This run uses the ASAP7 PDK with modified .lib files. The gates' delay, capacitance and power values were changed, so the results differ from those of the original ASAP7. The other PDK files (.lef, .gds, wire RC) are unchanged.

--- src/rtl/pc_sequencer_pkg.sv ---
// pc_sequencer_pkg: shared definitions for the PC sequencing unit.
// Holds the branch-condition encoding, the sequencer FSM state type and
// the condition-evaluation helper used by the top.
package pc_sequencer_pkg;

    typedef enum logic [1:0] {
        kCOND_ALWAYS = 2'b00,
        kCOND_EQ     = 2'b01,
        kCOND_LT     = 2'b10,
        kCOND_GT     = 2'b11
    } cond_sel_t;

    typedef enum logic [1:0] {
        IDLE   = 2'b00,
        RUN    = 2'b01,
        HALTED = 2'b10
    } seq_state_t;

    // Evaluates a branch condition against the flags latched by the last CMP.
    function automatic logic cond_true(input cond_sel_t sel,
                                       input logic lt, input logic eq, input logic gt);
        case (sel)
            kCOND_ALWAYS: cond_true = 1'b1;
            kCOND_EQ:     cond_true = eq;
            kCOND_LT:     cond_true = lt;
            kCOND_GT:     cond_true = gt;
            default:      cond_true = 1'b0;
        endcase
    endfunction

endpackage

--- src/rtl/pc_sequencer_ras_stack.sv ---
// pc_sequencer_ras_stack: return-address stack for CALL/RET.
// LIFO of RAS_DEPTH entries; the caller guarantees push only when not full
// and pop only when not empty. clear empties the stack synchronously.
module ras_stack #(
    parameter int PC_WIDTH  = 12,
    parameter int RAS_DEPTH = 4
) (
    input  logic                clk,
    input  logic                reset_n,
    input  logic                clear,
    input  logic                push,
    input  logic                pop,
    input  logic [PC_WIDTH-1:0] push_data,
    output logic [PC_WIDTH-1:0] top,
    output logic                empty,
    output logic                full
);
    import pc_sequencer_pkg::*;

    localparam int PTR_W = $clog2(RAS_DEPTH);

    logic [PTR_W:0]        cnt;
    logic [PTR_W-1:0]      wr_idx;
    logic [PTR_W-1:0]      top_idx;
    logic [PC_WIDTH-1:0]   mem [RAS_DEPTH];

    // Depth is a power of two, so the low pointer bits index the entry array directly.
    assign wr_idx  = cnt[PTR_W-1:0];
    assign top_idx = cnt[PTR_W-1:0] - PTR_W'(1);
    assign empty   = (cnt == '0);
    assign full    = (cnt == (PTR_W+1)'(RAS_DEPTH));
    assign top     = mem[top_idx];

    // Occupancy counter: the only control state of the stack.
    always_ff @(posedge clk or negedge reset_n) begin
        if (!reset_n) begin
            cnt <= '0;
        end else if (clear) begin
            cnt <= '0;
        end else if (push) begin
            cnt <= cnt + (PTR_W+1)'(1);
        end else if (pop) begin
            cnt <= cnt - (PTR_W+1)'(1);
        end
    end

    // Entry storage; contents are meaningless while below the pointer, so no reset.
    always_ff @(posedge clk) begin
        if (push && !clear) begin
            mem[wr_idx] <= push_data;
        end
    end

endmodule

--- src/rtl/pc_sequencer.sv ---
// pc_sequencer: program counter, CMP flag latch, SET_REG bank prefixes,
// start/run/halt FSM and return-address stack for the core.
// Optional build macro PC_SEQ_PERF_CNT_EN adds 32-bit cycle and retire
// counters; without it cycle_cnt/retire_cnt are constant zero.
module pc_sequencer
    import pc_sequencer_pkg::*;
#(
    parameter int PC_WIDTH  = 12,
    parameter int OFF_WIDTH = 4,
    parameter int BANK_W    = 2,
    parameter int RAS_DEPTH = 4,
    parameter int RESET_PC  = 0
) (
    input  logic                 clk,
    input  logic                 reset_n,
    input  logic                 start,
    input  logic                 stall,
    input  logic                 halt_en,
    input  logic                 cmp_en,
    input  logic                 lt_in,
    input  logic                 eq_in,
    input  logic                 gt_in,
    input  logic [1:0]           cond_sel,
    input  logic                 rel_branch_en,
    input  logic [OFF_WIDTH-1:0] rel_offset,
    input  logic                 abs_branch_en,
    input  logic [PC_WIDTH-1:0]  abs_target,
    input  logic                 call_en,
    input  logic                 ret_en,
    input  logic                 bank_set_en,
    input  logic [BANK_W-1:0]    bank_dest_in,
    input  logic [BANK_W-1:0]    bank_src_in,
    output logic [PC_WIDTH-1:0]  current_pc,
    output logic                 lt_q,
    output logic                 eq_q,
    output logic                 gt_q,
    output logic [BANK_W-1:0]    bank_dest,
    output logic [BANK_W-1:0]    bank_src,
    output logic                 busy,
    output logic                 done,
    output logic                 ras_err,
    output logic [31:0]          cycle_cnt,
    output logic [31:0]          retire_cnt
);

    localparam logic [PC_WIDTH-1:0] PC_INIT = PC_WIDTH'(RESET_PC);

    // Sign-extends a relative branch offset to the PC width.
    function automatic logic [PC_WIDTH-1:0] sign_ext(input logic signed [OFF_WIDTH-1:0] off);
        logic signed [PC_WIDTH-1:0] ext;
        ext = PC_WIDTH'(off);
        sign_ext = ext;
    endfunction

    seq_state_t           state;
    logic                 retire;
    logic                 start_ok;
    logic                 cond_ok;
    logic [PC_WIDTH-1:0]  pc_inc;
    logic [PC_WIDTH-1:0]  pc_nxt;
    logic                 ras_err_set;
    logic                 ras_push;
    logic                 ras_pop;
    logic [PC_WIDTH-1:0]  ras_top;
    logic                 ras_empty;
    logic                 ras_full;

    assign retire   = (state == RUN) && !stall;
    assign start_ok = start && (state != RUN);
    assign cond_ok  = cond_true(cond_sel_t'(cond_sel), lt_q, eq_q, gt_q);
    assign pc_inc   = current_pc + PC_WIDTH'(1);

    // Stack moves only on a retiring RET/CALL that wins priority and is legal.
    assign ras_pop  = retire && !halt_en && ret_en && !ras_empty;
    assign ras_push = retire && !halt_en && !ret_en && call_en && !ras_full;

    ras_stack #(
        .PC_WIDTH  (PC_WIDTH),
        .RAS_DEPTH (RAS_DEPTH)
    ) u_ras (
        .clk       (clk),
        .reset_n   (reset_n),
        .clear     (start_ok),
        .push      (ras_push),
        .pop       (ras_pop),
        .push_data (pc_inc),
        .top       (ras_top),
        .empty     (ras_empty),
        .full      (ras_full)
    );

    // Next-PC selection in decode priority order: halt, ret, call, abs, rel, sequential.
    always_comb begin
        pc_nxt      = pc_inc;
        ras_err_set = 1'b0;
        if (halt_en) begin
            pc_nxt = current_pc;
        end else if (ret_en) begin
            if (ras_empty) begin
                ras_err_set = 1'b1;
            end else begin
                pc_nxt = ras_top;
            end
        end else if (call_en) begin
            pc_nxt = abs_target;
            if (ras_full) begin
                ras_err_set = 1'b1;
            end
        end else if (abs_branch_en && cond_ok) begin
            pc_nxt = abs_target;
        end else if (rel_branch_en && cond_ok) begin
            pc_nxt = current_pc + sign_ext(rel_offset);
        end
    end

    // Sequencer FSM with registered PC, flags, bank prefixes and status outputs.
    always_ff @(posedge clk or negedge reset_n) begin
        if (!reset_n) begin
            state      <= IDLE;
            current_pc <= PC_INIT;
            lt_q       <= 1'b0;
            eq_q       <= 1'b0;
            gt_q       <= 1'b0;
            bank_dest  <= '0;
            bank_src   <= '0;
            busy       <= 1'b0;
            done       <= 1'b0;
            ras_err    <= 1'b0;
        end else begin
            case (state)
                IDLE, HALTED: begin
                    if (start) begin
                        state      <= RUN;
                        current_pc <= PC_INIT;
                        lt_q       <= 1'b0;
                        eq_q       <= 1'b0;
                        gt_q       <= 1'b0;
                        bank_dest  <= '0;
                        bank_src   <= '0;
                        busy       <= 1'b1;
                        done       <= 1'b0;
                    end
                end
                RUN: begin
                    if (!stall) begin
                        if (halt_en) begin
                            state     <= HALTED;
                            busy      <= 1'b0;
                            done      <= 1'b1;
                            lt_q      <= 1'b0;
                            eq_q      <= 1'b0;
                            gt_q      <= 1'b0;
                            bank_dest <= '0;
                            bank_src  <= '0;
                        end else begin
                            current_pc <= pc_nxt;
                            lt_q       <= cmp_en & lt_in;
                            eq_q       <= cmp_en & eq_in;
                            gt_q       <= cmp_en & gt_in;
                            bank_dest  <= bank_set_en ? bank_dest_in : '0;
                            bank_src   <= bank_set_en ? bank_src_in  : '0;
                            if (ras_err_set) begin
                                ras_err <= 1'b1;
                            end
                        end
                    end
                end
                default: begin
                    state <= IDLE;
                    busy  <= 1'b0;
                    done  <= 1'b0;
                end
            endcase
        end
    end

`ifdef PC_SEQ_PERF_CNT_EN
    logic [31:0] cycle_q;
    logic [31:0] retire_q;

    // Free-running performance counters, restarted with each program launch.
    always_ff @(posedge clk or negedge reset_n) begin
        if (!reset_n) begin
            cycle_q  <= '0;
            retire_q <= '0;
        end else if (start_ok) begin
            cycle_q  <= '0;
            retire_q <= '0;
        end else begin
            if (state == RUN) begin
                cycle_q <= cycle_q + 32'd1;
            end
            if (retire) begin
                retire_q <= retire_q + 32'd1;
            end
        end
    end

    assign cycle_cnt  = cycle_q;
    assign retire_cnt = retire_q;
`else
    assign cycle_cnt  = '0;
    assign retire_cnt = '0;
`endif

endmodule

--- config.mk ---
export PLATFORM = asap7
export DESIGN_NAME = pc_sequencer
export DESIGN_NICKNAME = d
export VERILOG_FILES = /design/src/rtl/pc_sequencer_pkg.sv /design/src/rtl/pc_sequencer_ras_stack.sv /design/src/rtl/pc_sequencer.sv
export SDC_FILE = /design/constraint.sdc
export NUM_CORES = 1
export LEC_CHECK = 0
export BC_NLDM_LIB_FILES = /design/modified/asap7sc7p5t_AO_RVT_FF_nldm_211120.lib /design/modified/asap7sc7p5t_INVBUF_RVT_FF_nldm_220122.lib /design/modified/asap7sc7p5t_OA_RVT_FF_nldm_211120.lib /design/modified/asap7sc7p5t_SIMPLE_RVT_FF_nldm_211120.lib /design/modified/asap7sc7p5t_SEQ_RVT_FF_nldm_220123.lib
export BUFFER_PORTS_ARGS = -buffer_cell BUFx2_ASAP7_75t_R
export CORE_ASPECT_RATIO = 1.2
export CORE_MARGIN = 2
export CORE_UTILIZATION = 40
export CORNER = BC
export DETAILED_ROUTE_END_ITERATION = 16
export GPL_ROUTABILITY_DRIVEN = 0
export HOLD_SLACK_MARGIN = 3.0
export PLACE_DENSITY = 0.63
export SLEW_MARGIN = 0
export SYNTH_ARGS = -nofsm -noshare
export SYNTH_HDL_FRONTEND = slang
export SYNTH_HIERARCHICAL = 1
export SYNTH_MINIMUM_KEEP_SIZE = 0
export SYNTH_SLANG_ARGS = --single-unit
--- constraint.sdc ---
# times in ps, capacitances in fF
create_clock -name clk -period 910 [get_ports clk]
set_input_delay 91 -clock clk [delete_from_list [all_inputs] [get_ports clk]]
set_output_delay 91 -clock clk [all_outputs]
set_load 1 [all_outputs]
--- asap7_excerpts/config.mk ---
# Some lines of asap7/config.mk
# A value set with ?= is a default, which the design's own settings replace.
export DONT_USE_CELLS          = *x1p*_ASAP7* *xp*_ASAP7*
export DONT_USE_CELLS          += SDF* ICG*
export IO_PLACER_H             ?= M4
export IO_PLACER_V             ?= M5
export MIN_ROUTING_LAYER       ?= M2
export MIN_CLK_ROUTING_LAYER   ?= M4
export MAX_ROUTING_LAYER       ?= M7
--- asap7_excerpts/tech.lef ---
# Some lines of asap7/lef/asap7_tech_1x_201209.lef
LAYER M1
  TYPE ROUTING ;
  DIRECTION VERTICAL ;
  PITCH 0.036 ;
  WIDTH 0.018 ;
END M1
LAYER M2
  TYPE ROUTING ;
  DIRECTION HORIZONTAL ;
  WIDTH 0.018 ;
  PITCH 0.045 0.036 ;
END M2
LAYER M3
  TYPE ROUTING ;
  DIRECTION VERTICAL ;
  PITCH 0.036 ;
  WIDTH 0.018 ;
END M3
LAYER M4
  TYPE ROUTING ;
  DIRECTION HORIZONTAL ;
  PITCH 0.048 ;
  WIDTH 0.024 ;
END M4
LAYER M5
  TYPE ROUTING ;
  DIRECTION VERTICAL ;
  PITCH 0.048 ;
  WIDTH 0.024 ;
END M5
LAYER M6
  TYPE ROUTING ;
  DIRECTION HORIZONTAL ;
  PITCH 0.064 ;
  WIDTH 0.032 ;
END M6
LAYER M7
  TYPE ROUTING ;
  DIRECTION VERTICAL ;
  PITCH 0.064 ;
  WIDTH 0.032 ;
  TYPE ROUTING ;
  DIRECTION VERTICAL ;
END M7
# Some lines of asap7/lef/asap7sc7p5t_28_R_1x_220121a.lef
SITE asap7sc7p5t
  CLASS CORE ;
  SIZE 0.054 BY 0.270 ;
END asap7sc7p5t
--- asap7_excerpts/setRC.tcl ---
# Some lines of asap7/setRC.tcl
# kohm/um and fF/um, for estimates until the routed wires are extracted.
set_layer_rc -layer M2 -resistance 4.62311E-02 -capacitance 1.84542E-01
set_layer_rc -layer M3 -resistance 3.63251E-02 -capacitance 1.53955E-01
set_layer_rc -layer M4 -resistance 2.03083E-02 -capacitance 1.89434E-01
set_layer_rc -layer M5 -resistance 1.93005E-02 -capacitance 1.71593E-01
set_layer_rc -layer M6 -resistance 1.18619E-02 -capacitance 1.76146E-01
set_layer_rc -layer M7 -resistance 1.25311E-02 -capacitance 1.47030E-01
set_wire_rc -signal -resistance 3.23151E-02 -capacitance 1.73323E-01
set_wire_rc -clock -resistance 5.13971E-02 -capacitance 1.44549E-01
--- asap7_excerpts/modified/cells.lib ---
/* modified .lib (not the original values) */
/* An excerpt, not the whole library; the values are the modified ones that the flow read. It holds,
   for a selection of cell families, the type with the most instances after synthesis (run 1). It
   also covers part of the worst setup path after layout (run 1). Some of that path's arcs have
   their delay table, with only the index points near the path's slews and loads. Of an arc's
   conditions, only those that set its delay on the path are kept. The other tables are samples, cut
   to their first index points. All files have the units and conditions of the first. Everything
   else is left out. */
/* /design/modified/asap7sc7p5t_AO_RVT_FF_nldm_211120.lib (modified) */
library (asap7sc7p5t_AO_RVT_FF_nldm_211120) {
  delay_model : table_lookup;
  capacitive_load_unit (1,ff);
  leakage_power_unit : "1pW";
  time_unit : "1ps";
  voltage_unit : "1V";
  nom_voltage : 0.77;
  lu_table_template (delay_template_7x7_x1) {
    variable_1 : input_net_transition;
    variable_2 : total_output_net_capacitance;
  }
  power_lut_template (power_template_7x7_x1) {
    variable_1 : input_transition_time;
    variable_2 : total_output_net_capacitance;
  }
  cell (AO21x1_ASAP7_75t_R) {
    area : 0.08748;
    leakage_power () {
      value : 114.821;
    }
    pin (Y) {
      direction : output;
      function : "(A1 * A2) + (B)";
      timing () {
        related_pin : "A1";
        timing_sense : positive_unate;
        timing_type : combinational;
        cell_rise (delay_template_7x7_x1) {
          index_1 ("5, 10");
          index_2 ("0.72, 1.44");
          values ( \
            "15.751, 18.6568", \
            "16.8726, 19.783" \
          );
        }
      }
      internal_power () {
        related_pin : "B";
        when : "(!A1 * !A2)";
        rise_power (power_template_7x7_x1) {
          index_1 ("5, 10, 20");
          index_2 ("0.72, 1.44, 2.88");
          values ( \
            "0.090931, 0.0952088, 0.0989186", \
            "0.0865649, 0.0900849, 0.0939247", \
            "0.0840084, 0.0871992, 0.0912544" \
          );
        }
      }
    }
    pin (A1) {
      direction : input;
      capacitance : 0.77501;
    }
    pin (A2) {
      direction : input;
      capacitance : 0.792716;
    }
    pin (B) {
      direction : input;
      capacitance : 0.793079;
    }
  }
}
/* /design/modified/asap7sc7p5t_INVBUF_RVT_FF_nldm_220122.lib (modified) */
library (asap7sc7p5t_INVBUF_RVT_FF_nldm_211120) {
  lu_table_template (delay_template_7x7_x1) {
    variable_1 : input_net_transition;
    variable_2 : total_output_net_capacitance;
  }
  power_lut_template (power_template_7x7_x1) {
    variable_1 : input_transition_time;
    variable_2 : total_output_net_capacitance;
  }
  cell (BUFx2_ASAP7_75t_R) {
    area : 0.0729;
    leakage_power () {
      value : 173.957;
    }
    pin (Y) {
      direction : output;
      function : "A";
      timing () {
        related_pin : "A";
        timing_sense : positive_unate;
        timing_type : combinational;
        cell_rise (delay_template_7x7_x1) {
          index_1 ("5, 10");
          index_2 ("1.44, 2.88");
          values ( \
            "16.4262, 19.3866", \
            "18.4, 21.3528" \
          );
        }
      }
      internal_power () {
        related_pin : "A";
        rise_power (power_template_7x7_x1) {
          index_1 ("5, 10, 20");
          index_2 ("1.44, 2.88");
          values ( \
            "0.202776, 0.21203", \
            "0.196707, 0.204764", \
            "0.191553, 0.197183" \
          );
        }
      }
    }
    pin (A) {
      direction : input;
      capacitance : 0.588583;
    }
  }
  cell (INVx1_ASAP7_75t_R) {
    area : 0.04374;
    leakage_power () {
      value : 44.358;
    }
    pin (Y) {
      direction : output;
      function : "!A";
      timing () {
        related_pin : "A";
        timing_sense : negative_unate;
        timing_type : combinational;
        cell_rise (delay_template_7x7_x1) {
          index_1 ("20, 40");
          index_2 ("1.44, 2.88");
          values ( \
            "15.9453, 22.1825", \
            "21.233, 29.5882" \
          );
        }
      }
    }
    pin (A) {
      direction : input;
      capacitance : 0.731576;
    }
  }
}
/* /design/modified/asap7sc7p5t_OA_RVT_FF_nldm_211120.lib (modified) */
library (asap7sc7p5t_OA_RVT_FF_nldm_211120) {
  lu_table_template (delay_template_7x7_x1) {
    variable_1 : input_net_transition;
    variable_2 : total_output_net_capacitance;
  }
  cell (OA21x2_ASAP7_75t_R) {
    area : 0.10206;
    leakage_power () {
      value : 230.866;
    }
    pin (Y) {
      direction : output;
      function : "(A1 * B) + (A2 * B)";
      timing () {
        related_pin : "B";
        timing_sense : positive_unate;
        timing_type : combinational;
        when : "(A1 * !A2)";
        cell_rise (delay_template_7x7_x1) {
          index_1 ("20, 40, 80");
          index_2 ("1.44, 2.88, 5.76");
          values ( \
            "16.6598, 18.9, 22.7566", \
            "19.1074, 21.4061, 25.3202", \
            "22.6302, 24.9751, 28.9462" \
          );
        }
      }
    }
    pin (A1) {
      direction : input;
      capacitance : 0.735845;
    }
    pin (A2) {
      direction : input;
      capacitance : 0.771703;
    }
    pin (B) {
      direction : input;
      capacitance : 0.757222;
    }
  }
}
/* /design/modified/asap7sc7p5t_SIMPLE_RVT_FF_nldm_211120.lib (modified) */
library (asap7sc7p5t_SIMPLE_RVT_FF_nldm_250407) {
  lu_table_template (delay_template_7x7) {
    variable_1 : input_net_transition;
    variable_2 : total_output_net_capacitance;
  }
  cell (AND2x2_ASAP7_75t_R) {
    area : 0.08748;
    cell_leakage_power : 116.979;
    leakage_power () {
      value : 116.979;
    }
    pin (Y) {
      direction : output;
      function : "(A * B)";
    }
    pin (A) {
      direction : input;
      capacitance : 0.661667;
    }
    pin (B) {
      direction : input;
      capacitance : 0.675103;
    }
  }
  cell (AND3x1_ASAP7_75t_R) {
    area : 0.08748;
    pin (Y) {
      direction : output;
      function : "(A * B * C)";
      timing () {
        related_pin : "C";
        timing_sense : positive_unate;
        timing_type : combinational;
        cell_rise (delay_template_7x7) {
          index_1 ("40, 80, 160");
          index_2 ("2.88, 5.76");
          values ( \
            "24.8791, 32.1149", \
            "27.3544, 34.6392", \
            "30.9343, 38.3728" \
          );
        }
      }
    }
    pin (A) {
      direction : input;
      capacitance : 0.764387;
    }
    pin (B) {
      direction : input;
      capacitance : 0.716563;
    }
    pin (C) {
      direction : input;
      capacitance : 0.755138;
    }
  }
  cell (MAJx2_ASAP7_75t_R) {
    area : 0.13122;
    cell_leakage_power : 243.585;
    leakage_power () {
      value : 243.585;
    }
    pin (Y) {
      direction : output;
      function : "(A * B) + (A * C) + (B * C)";
      timing () {
        related_pin : "A";
        timing_sense : positive_unate;
        timing_type : combinational;
        cell_rise (delay_template_7x7) {
          index_1 ("5, 10, 20");
          index_2 ("1.44, 2.88");
          values ( \
            "17.4156, 20.1101", \
            "18.9292, 21.6195", \
            "21.9234, 24.6057" \
          );
        }
      }
    }
    pin (A) {
      direction : input;
      capacitance : 0.620484;
    }
    pin (B) {
      direction : input;
      capacitance : 1.17566;
    }
    pin (C) {
      direction : input;
      capacitance : 1.01244;
    }
  }
  cell (NAND2x1_ASAP7_75t_R) {
    area : 0.08748;
    cell_leakage_power : 124.139;
    leakage_power () {
      value : 124.139;
    }
    pin (Y) {
      direction : output;
      function : "(!A) + (!B)";
      timing () {
        related_pin : "B";
        timing_sense : negative_unate;
        timing_type : combinational;
        cell_rise (delay_template_7x7) {
          index_1 ("80, 160, 320");
          index_2 ("0.72, 1.44");
          values ( \
            "21.5345, 27.2217", \
            "30.5062, 37.8231", \
            "45.019, 54.703" \
          );
        }
      }
    }
    pin (A) {
      direction : input;
      capacitance : 1.18688;
    }
    pin (B) {
      direction : input;
      capacitance : 1.1886;
    }
  }
  cell (NOR2x1_ASAP7_75t_R) {
    area : 0.08748;
    cell_leakage_power : 73.8554;
    leakage_power () {
      value : 73.8554;
    }
    pin (Y) {
      direction : output;
      function : "(!A * !B)";
      timing () {
        related_pin : "B";
        timing_sense : negative_unate;
        timing_type : combinational;
        cell_rise (delay_template_7x7) {
          index_1 ("40, 80");
          index_2 ("2.88, 5.76, 11.52");
          values ( \
            "29.1026, 41.8252, 62.7111", \
            "37.5682, 54.2691, 79.9785" \
          );
        }
      }
    }
    pin (A) {
      direction : input;
      capacitance : 1.1766;
    }
    pin (B) {
      direction : input;
      capacitance : 1.19253;
    }
  }
  cell (OR2x2_ASAP7_75t_R) {
    area : 0.08748;
    cell_leakage_power : 177.286;
    leakage_power () {
      value : 177.286;
    }
    pin (Y) {
      direction : output;
      function : "(A) + (B)";
    }
    pin (A) {
      direction : input;
      capacitance : 0.711908;
    }
    pin (B) {
      direction : input;
      capacitance : 0.709332;
    }
  }
  cell (OR3x1_ASAP7_75t_R) {
    area : 0.08748;
    pin (Y) {
      direction : output;
      function : "(A) + (B) + (C)";
      timing () {
        related_pin : "C";
        timing_sense : positive_unate;
        timing_type : combinational;
        cell_fall (delay_template_7x7) {
          index_1 ("20, 40, 80");
          index_2 ("1.44, 2.88, 5.76");
          values ( \
            "33.103, 38.7691, 48.6017", \
            "36.6081, 42.4378, 52.4093", \
            "42.0483, 48.0497, 58.2367" \
          );
        }
      }
    }
    pin (A) {
      direction : input;
      capacitance : 0.810582;
    }
    pin (B) {
      direction : input;
      capacitance : 0.760352;
    }
    pin (C) {
      direction : input;
      capacitance : 0.801372;
    }
  }
  cell (TIEHIx1_ASAP7_75t_R) {
    area : 0.04374;
    cell_leakage_power : 1.59132;
    leakage_power () {
      value : 1.59132;
    }
    pin (H) {
      direction : output;
      function : "1";
    }
  }
  cell (XNOR2x2_ASAP7_75t_R) {
    area : 0.16038;
    cell_leakage_power : 280.944;
    leakage_power () {
      value : 280.944;
    }
    pin (Y) {
      direction : output;
      function : "(A * B) + (!A * !B)";
      timing () {
        related_pin : "A";
        timing_sense : non_unate;
        timing_type : combinational;
        cell_rise (delay_template_7x7) {
          index_1 ("5, 10, 20");
          index_2 ("1.44, 2.88, 5.76");
          values ( \
            "23.4309, 25.9931, 30.5931", \
            "24.7365, 27.3048, 31.9001", \
            "27.0216, 29.5866, 34.1938" \
          );
        }
      }
    }
    pin (A) {
      direction : input;
      capacitance : 1.19046;
    }
    pin (B) {
      direction : input;
      capacitance : 1.11577;
    }
  }
}
/* /design/modified/asap7sc7p5t_SEQ_RVT_FF_nldm_220123.lib (modified) */
library (asap7sc7p5t_SEQ_RVT_FF_nldm_220123) {
  lu_table_template (delay_template_7x7) {
    variable_1 : input_net_transition;
    variable_2 : total_output_net_capacitance;
  }
  power_lut_template (passive_power_template_7x1) {
    variable_1 : input_transition_time;
  }
  cell (DFFASRHQNx1_ASAP7_75t_R) {
    area : 0.37908;
    pin (QN) {
      direction : output;
      function : "IQN";
      timing () {
        related_pin : "CLK";
        timing_sense : non_unate;
        timing_type : rising_edge;
        cell_fall (delay_template_7x7) {
          index_1 ("20, 40");
          index_2 ("1.44, 2.88");
          values ( \
            "53.2809, 60.8079", \
            "58.2156, 65.7317" \
          );
        }
      }
    }
    pin (CLK) {
      direction : input;
      capacitance : 0.523278;
    }
    pin (D) {
      direction : input;
      capacitance : 0.648366;
    }
    pin (RESETN) {
      direction : input;
      capacitance : 0.835025;
    }
    pin (SETN) {
      direction : input;
      capacitance : 1.21104;
    }
    ff (IQN,IQNN) {
      clear : "!SETN";
      clocked_on : "CLK";
      next_state : "!D";
      preset : "!RESETN";
    }
  }
  cell (DFFHQNx1_ASAP7_75t_R) {
    area : 0.2916;
    leakage_power () {
      value : 223.033;
    }
    pin (QN) {
      direction : output;
      function : "IQN";
    }
    pin (CLK) {
      direction : input;
      capacitance : 0.54289;
      internal_power () {
        when : "(!D * !QN)";
        fall_power (passive_power_template_7x1) {
          index_1 ("5, 10, 20");
          values ( \
            "0.627747, 0.62268, 0.61817" \
          );
        }
      }
    }
    pin (D) {
      direction : input;
      capacitance : 0.646204;
    }
    ff (IQN,IQNN) {
      clocked_on : "CLK";
      next_state : "!D";
    }
  }
}
(results with the modified .lib)
### The excerpt's cells in the synthesized netlist (run 1)

Cells by type:

| library cell | number | area of all instances (um2) |
|---|---|---|
| BUFx2 | 81 | 5.905 |
| AO21x1 | 61 | 5.336 |
| NAND2x1 | 59 | 5.161 |
| INVx1 | 57 | 2.493 |
| DFFHQNx1 | 48 | 13.997 |
| OA21x2 | 45 | 4.593 |
| DFFASRHQNx1 | 25 | 9.477 |
| XNOR2x2 | 20 | 3.208 |
| AND2x2 | 20 | 1.750 |
| OR2x2 | 20 | 1.750 |
| NOR2x1 | 19 | 1.662 |
| AND3x1 | 16 | 1.400 |
| OR3x1 | 14 | 1.225 |
| MAJx2 | 2 | 0.262 |
| TIEHIx1 | 2 | 0.087 |
| other types (28) | 123 | 15.090 |
| total | 612 | 73.396 |

### Cell delays on the worst setup path of the routed design (run 1)

With extracted wires. A load is pins plus wire; the timer also models wire resistance, so a delay can differ from the table's value at that load.

| start of the path | value |
|---|---|
| kind | register -> register |
| launch clock arrival | 63.3 ps |

Arc by arc:

| library cell | pins | edges | input wire delay (ps) | slew at the input (ps) | load (fF) | cell delay (ps) |
|---|---|---|---|---|---|---|
| DFFASRHQNx1 | CLK->QN | rise->fall | 0.0 | 25.5 | 2.62 | 60.7 |
| INVx1 | A->Y | fall->rise | 0.1 | 30.7 | 2.65 | 24.9 |
| NAND2x1 | B->Y | rise->fall | 0.2 | 31.9 | 6.18 | 28.0 |
| OR3x1 | C->Y | fall->fall | 0.8 | 41.7 | 5.58 | 51.6 |
| NOR2x1 | B->Y | fall->rise | 0.9 | 44.7 | 4.68 | 38.1 |
| AND3x1 | C->Y | rise->rise | 0.1 | 54.3 | 4.76 | 30.3 |
| INVx2 | A->Y | rise->fall | 0.3 | 30.3 | 5.05 | 20.6 |
| OR4x1 | C->Y | fall->fall | 0.2 | 27.5 | 28.07 | 123.8 |
| NAND2x1 | B->Y | fall->rise | 11.8 | 207.9 | 0.84 | 36.2 |
| OA21x2 | B->Y | rise->rise | 0.1 | 39.7 | 0.75 | 18.0 |

| end of the path | value |
|---|---|
| arrival | 510.2 ps |
| required time | 963.7 ps |
| path slack | 453.5 ps |

(results with the modified .lib)
==> reports/qor.csv, run 1 <==
metric;value;unit
area leader, netlist;DFFHQNx1;
commonest non-fill, non-tap cell in the layout;TIELOx1;
Final min period;457;ps
synthesized instance count;612;
dpl ws;460;ps
asr flop ratio synth;34.2;%
Achievable Freq;2190;MHz
non-filler instance count after layout;782;
multi-input gate area in the final layout;38.8;um^2
worst skew pair latency;64;ps
Sink Count;73;
DPL Wire Length;1.28;mm
row count;54;
IO Port Bufs;57;
final net count;706;
CTS clk-pin slew, worst paths;26;ps
setup tns final;0;ps
Crit. End Element;flop;
Routed Antenna Nets;0;
Max rail drop VDD;1140;uV
DR DRC count;0;
WP data arrival;510;ps
Pleak;0.0775;uW
Post-CTS Setup Repair Bufs;0;
M3 wire len;828;um
Top FF cell, synth;DFFHQNx1;
crit-path cells;INVx1 -> NAND2x1 -> OR3x1 -> NOR2x1 -> AND3x1 -> INVx2 -> OR4x1 -> NAND2x1 -> OA21x2;
share of layout cells above drive strength 1;32.3;%
Tcrit/Tclk final;50.2;%
worst hold path type;primary input to asynchronous set/reset pin;
M2 WL;584;um
CTS tree;built;
routed wire length;1.68;mm
Slew @ Worst Pin;241;ps
crit-path max cell delay;124;ps
PwrDens;6560;mW/mm^2
# hold bufs at CTS;0;
RSZ-0062 raised after global routing;false;
# setup viols final;0;
Post-Layout Inst Area;78.3;um^2
worst path required time;964;ps
post-placement cell area;76.5;um^2
DR iter-0 viols;105;
ant diodes;0;
H-Tree Level Count;3;
first-pass GRT wire length;2.61;mm
die area;308;um^2
Avg Inst Size Synth;0.120;um^2
most frequent cells in the layout;64 x TIELOx1, 61 x AO21x1, 59 x NAND2x1;
startpoint types;flop;
Register Area;23.5;um^2
delay-heaviest family, CP;simple AND/OR/NAND/NOR gates;
Root Driver;BUFx4;
routed vias;5377;
largest net degree at the start of global routing;46;
detail-routed via count per cell;6.88;
M4 Wirelength;167;um
post-cts sizing count;0;
Final Skew;4.16;ps
top-area cell type share of the netlist area;19.1;%
clk buf depth;2;
DR WL/cell;2.14;um
# fillers;962;
Die Height;18.8;um
WS Path Type;flop to flop;
slowest cell on the critical path;OR4x1;
fin. max-slew vios;0;
status;complete, no violations;
Synth Cell Area;73.4;um^2
Layout area overhead;6.73;%
Core ar.;180;um^2
Hold Vio Cnt, Final;0;
Cell variety after synth;43;
post-synthesis sequential area ratio;32.0;%
Rel. slew slack;24.5;%
Top Ports;122;
Yosys warning total;33;
#FFs+latches synth;73;
sum of buffers and inverters on the critical path;2;
Max FO, Critical Path;24;
GRT Residual Overflow;0;
CTS buffer count;9;
vias in the first global route;4953;
PnR worst setup slack;453;ps
placed cells;766;
CP most frequent cell;NAND2x1;
DIE WIDTH;16.4;um
initial core utilization;40.9;%
1st-pass router iterations;4;
MaxCap Viol Count;0;
top post-synthesis cells by area;DFFHQNx1 19%, DFFASRHQNx1 13%, BUFx2 8.0%;
gr usage total;6.51;%
cell families after synthesis:
group           synth area share (%)
fa+ha+maj                      0.636
flops                           32.0
compound gates                  26.8
simple gates                    20.6
buf+inv                         15.0
xor+xnor                        4.83
other cells                    0.179
power breakdown:
group | switching (uW) | internal (uW)
Clock | 53.6 | 28.9
Combinational | 141 | 114
Sequential | 37.5 | 139
Total | 232 | 282
worst reg2reg max path, delay by kind of cell (launching register included):
kind	cells	stage delay, ps
buffers and inverters	2	46
AOI/OAI and AO/OA	1	18
and+or+nand+nor	6	322
DFF	1	61
flip-flops by register name (all words and copies together), names as in the netlist:
name	cells
u_ras/mem	48
current_pc	12
u_ras/cnt	3
bank_dest	2
bank_src	2
busy	1
done	1
eq_q	1
gt_q	1
lt_q	1
ras_err	1
layout make-up:
type,count,share of cell area (%)
timing repair buffer,59,5.53
tie,89,4.97
inverter,62,3.61
clock inverter,6,1.04
clock buffer,10,1.32
sequential,73,30.0
multi-input combinational,375,49.5
tap,108,4.02
routing by layer:
metal	track usage [%]	vias to the layer above	share of wire [%]
M1	-	2029	-
M2	13.0	2884	35
M3	13.4	367	49
M4	2.43	97	10
M5	2.78	0	5.7
M6	0	0	0
M7	0	-	0
Yosys cell counts (all sizes together), types with 19 or more instances:
cell       instances
OR2               20
INV               62
BUF               99
OA211             23
DFFHQN            48
AO21              61
NOR2              19
NAND2             59
XNOR2             21
DFFASRHQN         25
AND2              20
OA21              45
stage by stage:
stage	hold WS (ps)	power, uW	utilization, %
global placement	51.8	432	42.6
finish	39.0	514	43.6
CTS	37.9	514	43.6
global route	35.6	534	43.6
floorplan	50.7	406	-
detailed placement	51.6	433	42.6
final timing paths:
check | from | endpoint | slack (ps) | depth (start not counted)
min reg2reg | u_ras/mem[2][2]$_DFFE_PP_ | u_ras/mem[2][2]$_DFFE_PP_ | 53 | 2
min | reset_n | bank_src[1]$_DFFE_PN0P_ | 39 | 1
min in group clk | bank_dest_in[1] | bank_dest[1]$_DFFE_PN0P_ | 40 | 2
max | busy$_DFFE_PN0P_ | u_ras/mem[2][4]$_DFFE_PP_ | 453 | 9
max in group asynchronous | reset_n | current_pc[4]$_DFFE_PN0P_ | 841 | 1
max reg2reg | busy$_DFFE_PN0P_ | u_ras/mem[2][4]$_DFFE_PP_ | 453 | 9
Note: power is estimated with default switching activity, not from simulation.
==> inputs of run 2 (changes only) <==
==> constraint.sdc (replaced) <==
# times in ps, capacitances in fF
create_clock -name clk -period 430 [get_ports clk]
set_input_delay 43 -clock clk [delete_from_list [all_inputs] [get_ports clk]]
set_output_delay 43 -clock clk [all_outputs]
set_load 1 [all_outputs]
(results with the modified .lib)
==> run 2 against run 1 <==
Compared with the run above:
- sequential power up 110%
- maximum frequency is 20% higher
- non-clock buffer count rose by 18
- flip-flop and latch count stayed put
- die area unchanged
- combinational power up 120%
- worst hold slack got worse by 32 ps
- sequential share of layout area down 0.50 points
- critical path depth up 1
- final cell count up 2.3%
- worst setup slack lost 400 ps
==> reports/qor.csv, run 2 (same netlist as run 1, synthesis figures left out) <==
metric;value;unit;change
GRT Residual Overflow;0;;unchanged
M4 Wirelength;162;um;-3.0%
worst hold slack;7.46;ps;-31.6 ps
hold endpoint;gt_q$_DFFE_PN0P_;;
post-cts sizing count;0;;unchanged
IO Port Bufs;57;;unchanged
fin. max-slew vios;0;;unchanged
DIE WIDTH;16.4;um;unchanged
Max FO, Critical Path;24;;unchanged
MaxCap Viol Count;0;;unchanged
Biggest register;u_ras/mem;;
DR WL/cell;2.17;um;+0.96%
Hold Crit Depth;3;;
CTS buffer count;9;;unchanged
routed wire length;1.73;mm;+3.3%
Top Ports;122;;unchanged
Hold Vio Cnt, Final;0;;unchanged
status;complete, no violations;;
Max Used Layer;M5;;
CTS clk-pin slew, worst paths;26;ps;about the same
clock share of power;15.0;%;-1.0 points
Post-Layout Inst Area;79.7;um^2;+1.7%
M3 wire len;888;um;+7.2%
gr usage total;6.65;%;+0.14 points
Sink Count;73;;unchanged
detail-routed via count per cell;6.70;;-2.6%
R2R Setup Slk;49;ps;-405 ps
initial core utilization;40.9;%;unchanged
Routed Antenna Nets;0;;unchanged
Achievable Freq;2620;MHz;+20%
Rel. slew slack;54.8;%;+30 points
PwrDens;13600;mW/mm^2;+110%
1st-pass router iterations;4;;unchanged
ant diodes;0;;unchanged
die area;308;um^2;unchanged
DR iter-0 viols;120;;+14%
M2 WL;590;um;+1.0%
first-pass GRT wire length;2.64;mm;+1.2%
Power Total;1080;uW;+110%
Crit. End Element;flop;;
Root Driver;BUFx4;;
clk buf depth;2;;unchanged
CTS tree;built;;
setup tns final;0;ps;unchanged
max reg flops;48;;unchanged
Layout area overhead;8.56;%;
DR DRC count;0;;unchanged
worst skew pair latency;64;ps;about the same
Core ar.;180;um^2;unchanged
non-filler instance count after layout;800;;+2.3%
crit-path max cell delay;61;ps;-63 ps
crit-path cells;INVx1 -> NAND2x1 -> OR3x1 -> NOR2x1 -> AND3x1 -> INVx2 -> OR4x1 -> BUFx3 -> NAND2x1 -> OA21x2;;
slowest cell on the critical path;DFFASRHQNx1;;
sw frac;45.1;%;-0.087 points
vias in the first global route;4976;;+0.46%
most frequent cells in the layout;68 x BUFx2, 64 x TIELOx1, 61 x AO21x1;;
FF-to-FF Start;busy$_DFFE_PN0P_;;
commonest non-fill, non-tap cell in the layout;BUFx2;;
Worst R2R End;u_ras/mem[3][0]$_DFFE_PP_;;
post-placement cell area;77.2;um^2;+0.99%
largest net degree at the start of global routing;41;;-11%
startpoint types;flop;;
Final min period;381;ps;-75.2 ps
WP data arrival;436;ps;-74 ps
H-Tree Level Count;3;;unchanged
share of layout cells above drive strength 1;34.1;%;+1.8 points
worst hold path type;primary input to flop;;
Die Height;18.8;um;unchanged
Pleak;0.0804;uW;+3.8%
placed cells;774;;+1.0%
r2r worst-path depth;10;;+1
final net count;724;;+2.5%
# fillers;925;;-3.8%
Final Skew;4.93;ps;+0.773 ps
routed vias;5358;;-0.35%
CP most frequent cell;NAND2x1;;
Worst Hold Launch;cmp_en;;
DPL Wire Length;1.33;mm;+3.3%
Slew @ Worst Pin;145;ps;-96.8 ps
Reg power frac;33.4;%;-0.9 points
worst path required time;485;ps;-479 ps
RSZ-0062 raised after global routing;false;;
Max rail drop VDD;2650;uV;+130%
combinational power share;51.6;%;+2.0 points
# setup viols final;0;;unchanged
Internal Dissipation;596;uW;+110%
WS Path Type;flop to flop;;
Switch Pwr;489;uW;+110%
row count;54;;unchanged
biggest regs;u_ras/mem (48), current_pc (12), u_ras/cnt (3);;
Tcrit/Tclk final;88.7;%;+39 points
[run 2: what timing repair did]
| action | 4_1_cts | 5_1_grt |
|---|---|---|
| endpoints found under the hold margin | 34 | 0 |
| hold buffers | 10 | 0 |
| setup endpoints to repair | 0 | 0 |
| setup buffers | 0 | 0 |
[run 2: worst max path at each step]
stage / slack (ps) / cells past startpoint / to / from
finish: 49 / 10 / u_ras/mem[3][0]$_DFFE_PP_ / busy$_DFFE_PN0P_
global route: 37 / 10 / u_ras/mem[3][0]$_DFFE_PP_ / busy$_DFFE_PN0P_
global placement: 63 / 10 / u_ras/mem[2][1]$_DFFE_PP_ / busy$_DFFE_PN0P_
detailed placement: 53 / 10 / u_ras/mem[1][1]$_DFFE_PP_ / busy$_DFFE_PN0P_
floorplan: 64 / 11 / u_ras/mem[1][0]$_DFFE_PP_ / busy$_DFFE_PN0P_
CTS: 54 / 10 / u_ras/mem[2][1]$_DFFE_PP_ / busy$_DFFE_PN0P_
[run 2: stage by stage]
stage	setup WS, ps	utilization, %
finish	48.7	44.4
global route	37.0	44.4
CTS	54.0	44.4
detailed placement	53.1	43.0
global placement	62.7	43.0
floorplan	63.6	-
[run 2: area by class of cell]
cell class                      count  area (um^2)  area share, %
Clock buffer                       10        0.991           1.24
Inverter                           62         2.83           3.55
Clock inverter                      6        0.714          0.897
Sequential cell                    73         23.5           29.5
Tap cell                          108         3.15           3.95
Timing Repair Buffer               77         5.82           7.30
Tie cell                           89         3.89           4.89
Multi-Input combinational cell    375         38.8           48.7
[run 2: power by group through the flow]
| stage | Clock, uW | Combinational [uW] | Sequential [uW] |
|---|---|---|---|
| after global placement | 0 | 547 | 369 |
| after detailed placement | 0 | 553 | 370 |
| after floorplan | 0 | 500 | 359 |
| final | 162 | 560 | 363 |
| after global routing | 173 | 585 | 367 |
| after CTS | 165 | 557 | 362 |
[run 2: metal layers]
metal  GRT usage (%)  up-vias
M7                 0        -
M6                 0        0
M5              2.62        0
M4              2.66       96
M3              14.2      357
M2              12.8     2840
M1                 -     2065
[run 2: worst max-delay path, delay by kind of cell (launching register included)]
family | cells | cell delay, ps
buffers and inverters | 3 | 90
AND/OR/NAND/NOR | 6 | 193
AO/OA/AOI/OAI | 1 | 16
flip-flops | 1 | 61
==> inputs of run 3 (changes only) <==
==> constraint.sdc (replaced) <==
# times in ps, capacitances in fF
create_clock -name clk -period 490 [get_ports clk]
set_input_delay 49 -clock clk [delete_from_list [all_inputs] [get_ports clk]]
set_output_delay 49 -clock clk [all_outputs]
set_load 1 [all_outputs]
(results with the modified .lib)
==> run 3 against run 2 <==
Compared with the run above:
- largest cell class unchanged
- via count decreased by 0.65%
- final cell count down 0.75%
- critical path depth did not move
- critical endpoint is now u_ras/mem[1][2]$_DFFE_PP_
- worst setup slack better by 23 ps
- flip-flop and latch count is the same
==> reports/qor.csv, run 3 (same netlist as run 1, synthesis figures left out) <==
metric;value;unit;change
Tcrit/Tclk final;85.4;%;-3.3 points
Sink Count;73;;unchanged
Max FO, Critical Path;16;;-33%
vias in the first global route;4927;;-0.98%
Crit path depth;10;;unchanged
setup tns final;0;ps;unchanged
Post-CTS Setup Repair Bufs;0;;unchanged
Root Driver;BUFx4;;
die area;308;um^2;unchanged
CTS buffer count;9;;unchanged
# hold bufs at CTS;8;;-2
ant diodes;0;;unchanged
CP most frequent cell;NAND2x1;;
startpoint types;flop;;
share of layout cells above drive strength 1;33.5;%;-0.58 points
Layout area overhead;7.85;%;
Slew @ Worst Pin;175;ps;+30.5 ps
M4 Wirelength;163;um;+0.62%
PnR worst setup slack;71.6;ps;+22.9 ps
Final Skew;4.74;ps;-0.187 ps
Core ar.;180;um^2;unchanged
initial core utilization;40.9;%;unchanged
routed vias;5323;;-0.65%
MaxCap Viol Count;0;;unchanged
WS Path Type;flop to flop;;
crit-path max cell delay;73;ps;+12 ps
PwrDens;12100;mW/mm^2;-11%
max reg flops;48;;unchanged
DR iter-0 viols;140;;+17%
Rel. slew slack;45.3;%;-9.5 points
DR WL/cell;2.14;um;-1.1%
sum of buffers and inverters on the critical path;3;;unchanged
delay-heaviest family, CP;simple AND/OR/NAND/NOR gates;;
Crit. End Element;flop;;
clk buf depth;2;;unchanged
non-filler instance count after layout;794;;-0.75%
1st-pass router iterations;4;;unchanged
gr usage total;6.52;%;-0.13 points
Top Ports;122;;unchanged
most frequent cells in the layout;65 x BUFx2, 64 x TIELOx1, 61 x AO21x1;;
IO Port Bufs;57;;unchanged
worst path required time;544;ps;+59 ps
Routed Antenna Nets;0;;unchanged
Hold Vio Cnt, Final;0;;unchanged
M3 wire len;852;um;-4.1%
WP data arrival;473;ps;+37 ps
DIE WIDTH;16.4;um;unchanged
biggest regs;u_ras/mem (48), current_pc (12), u_ras/cnt (3);;
fin. max-slew vios;0;;unchanged
Achievable Freq;2390;MHz;-8.9%
commonest non-fill, non-tap cell in the layout;BUFx2;;
worst hold slack;7.70;ps;+0.240 ps
H-Tree Level Count;3;;unchanged
RSZ-0062 raised after global routing;false;;
detail-routed via count per cell;6.70;;about the same
M2 WL;602;um;+2.0%
worst skew pair latency;64;ps;about the same
row count;54;;unchanged
Hold Crit Depth;2;;-1
largest net degree at the start of global routing;46;;+12%
first-pass GRT wire length;2.62;mm;-0.83%
Final min period;418;ps;+37.1 ps
# fillers;952;;+2.9%
CTS tree;built;;
worst hold path type;primary input to flop;;
Biggest register;u_ras/mem;;
post-cts sizing count;0;;unchanged
r2r worst-path depth;10;;unchanged
Pleak;0.0800;uW;-0.57%
DPL Wire Length;1.31;mm;-1.2%
slowest cell on the critical path;OR4x1;;
DR DRC count;0;;unchanged
placed cells;770;;-0.52%
routed wire length;1.70;mm;-1.8%
dpl ws;75.2;ps;+22.1 ps
CTS clk-pin slew, worst paths;26;ps;about the same
Max rail drop VDD;1980;uV;-25%
final net count;718;;-0.83%
status;complete, no violations;;
crit-path cells;INVx1 -> NAND2x1 -> OR3x1 -> NOR2x1 -> AND3x1 -> INVx2 -> OR4x1 -> BUFx6f -> NAND2x1 -> OA21x2;;
# setup viols final;0;;unchanged
GRT Residual Overflow;0;;unchanged
Die Height;18.8;um;unchanged
-- run 3: worst reg2reg max path: stages, from the launching register on --
cell	delay, ps
DFFASRHQNx1	61
INVx1	26
NAND2x1	29
OR3x1	52
NOR2x1	38
AND3x1	31
INVx2	22
OR4x1	73
BUFx6f	45
NAND2x1	18
OA21x2	15
-- run 3: per-layer routing --
| layer | share of wire [%] | track usage, % |
|---|---|---|
| M7 | 0 | 0 |
| M6 | 0 | 0 |
| M5 | 4.8 | 2.17 |
| M4 | 9.6 | 2.48 |
| M3 | 50 | 13.5 |
| M2 | 35 | 13.6 |
-- run 3: power breakdown --
| part | total (uW) | internal (uW) | leakage, uW | switching, uW |
|---|---|---|---|---|
| Sequential | 325 | 258 | 0.0132 | 66.6 |
| Combinational | 481 | 213 | 0.0645 | 268 |
| Clock | 150 | 55.4 | 0.00221 | 94.8 |
| Total | 956 | 527 | 0.0800 | 429 |
-- run 3: through the flow --
| stage | cell area (um^2) | util [%] | total power [uW] |
|---|---|---|---|
| floorplan | 77.2 | - | 754 |
| global placement | 77.0 | 42.9 | 804 |
| detailed placement | 77.0 | 42.9 | 808 |
| CTS | 79.2 | 44.1 | 956 |
| global route | 79.2 | 44.1 | 991 |
| finish | 79.2 | 44.1 | 956 |
-- run 3: cell type report --
type | count | area [um^2] | area share, %
Clock inverter | 5 | 0.467 | 0.589
Tap cell | 108 | 3.15 | 3.98
Sequential cell | 73 | 23.5 | 29.7
Multi-Input combinational cell | 375 | 38.8 | 49.0
Tie cell | 89 | 3.89 | 4.92
Timing Repair Buffer | 71 | 5.38 | 6.80
Clock buffer | 11 | 1.15 | 1.46
Inverter | 62 | 2.83 | 3.57
-- run 3: path summary, 6_finish.rpt --
kind                                           start                        end  slack [ps]
max                                 busy$_DFFE_PN0P_  u_ras/mem[1][2]$_DFFE_PP_          72
min                                            start           busy$_DFFE_PN0P_           8
max reg2reg                         busy$_DFFE_PN0P_  u_ras/mem[1][2]$_DFFE_PP_          72
min reg2reg                u_ras/mem[2][7]$_DFFE_PP_  u_ras/mem[2][7]$_DFFE_PP_          53
max in group asynchronous                    reset_n  current_pc[5]$_DFFE_PN0P_         449
min in group asynchronous                    reset_n           eq_q$_DFFE_PN0P_          16
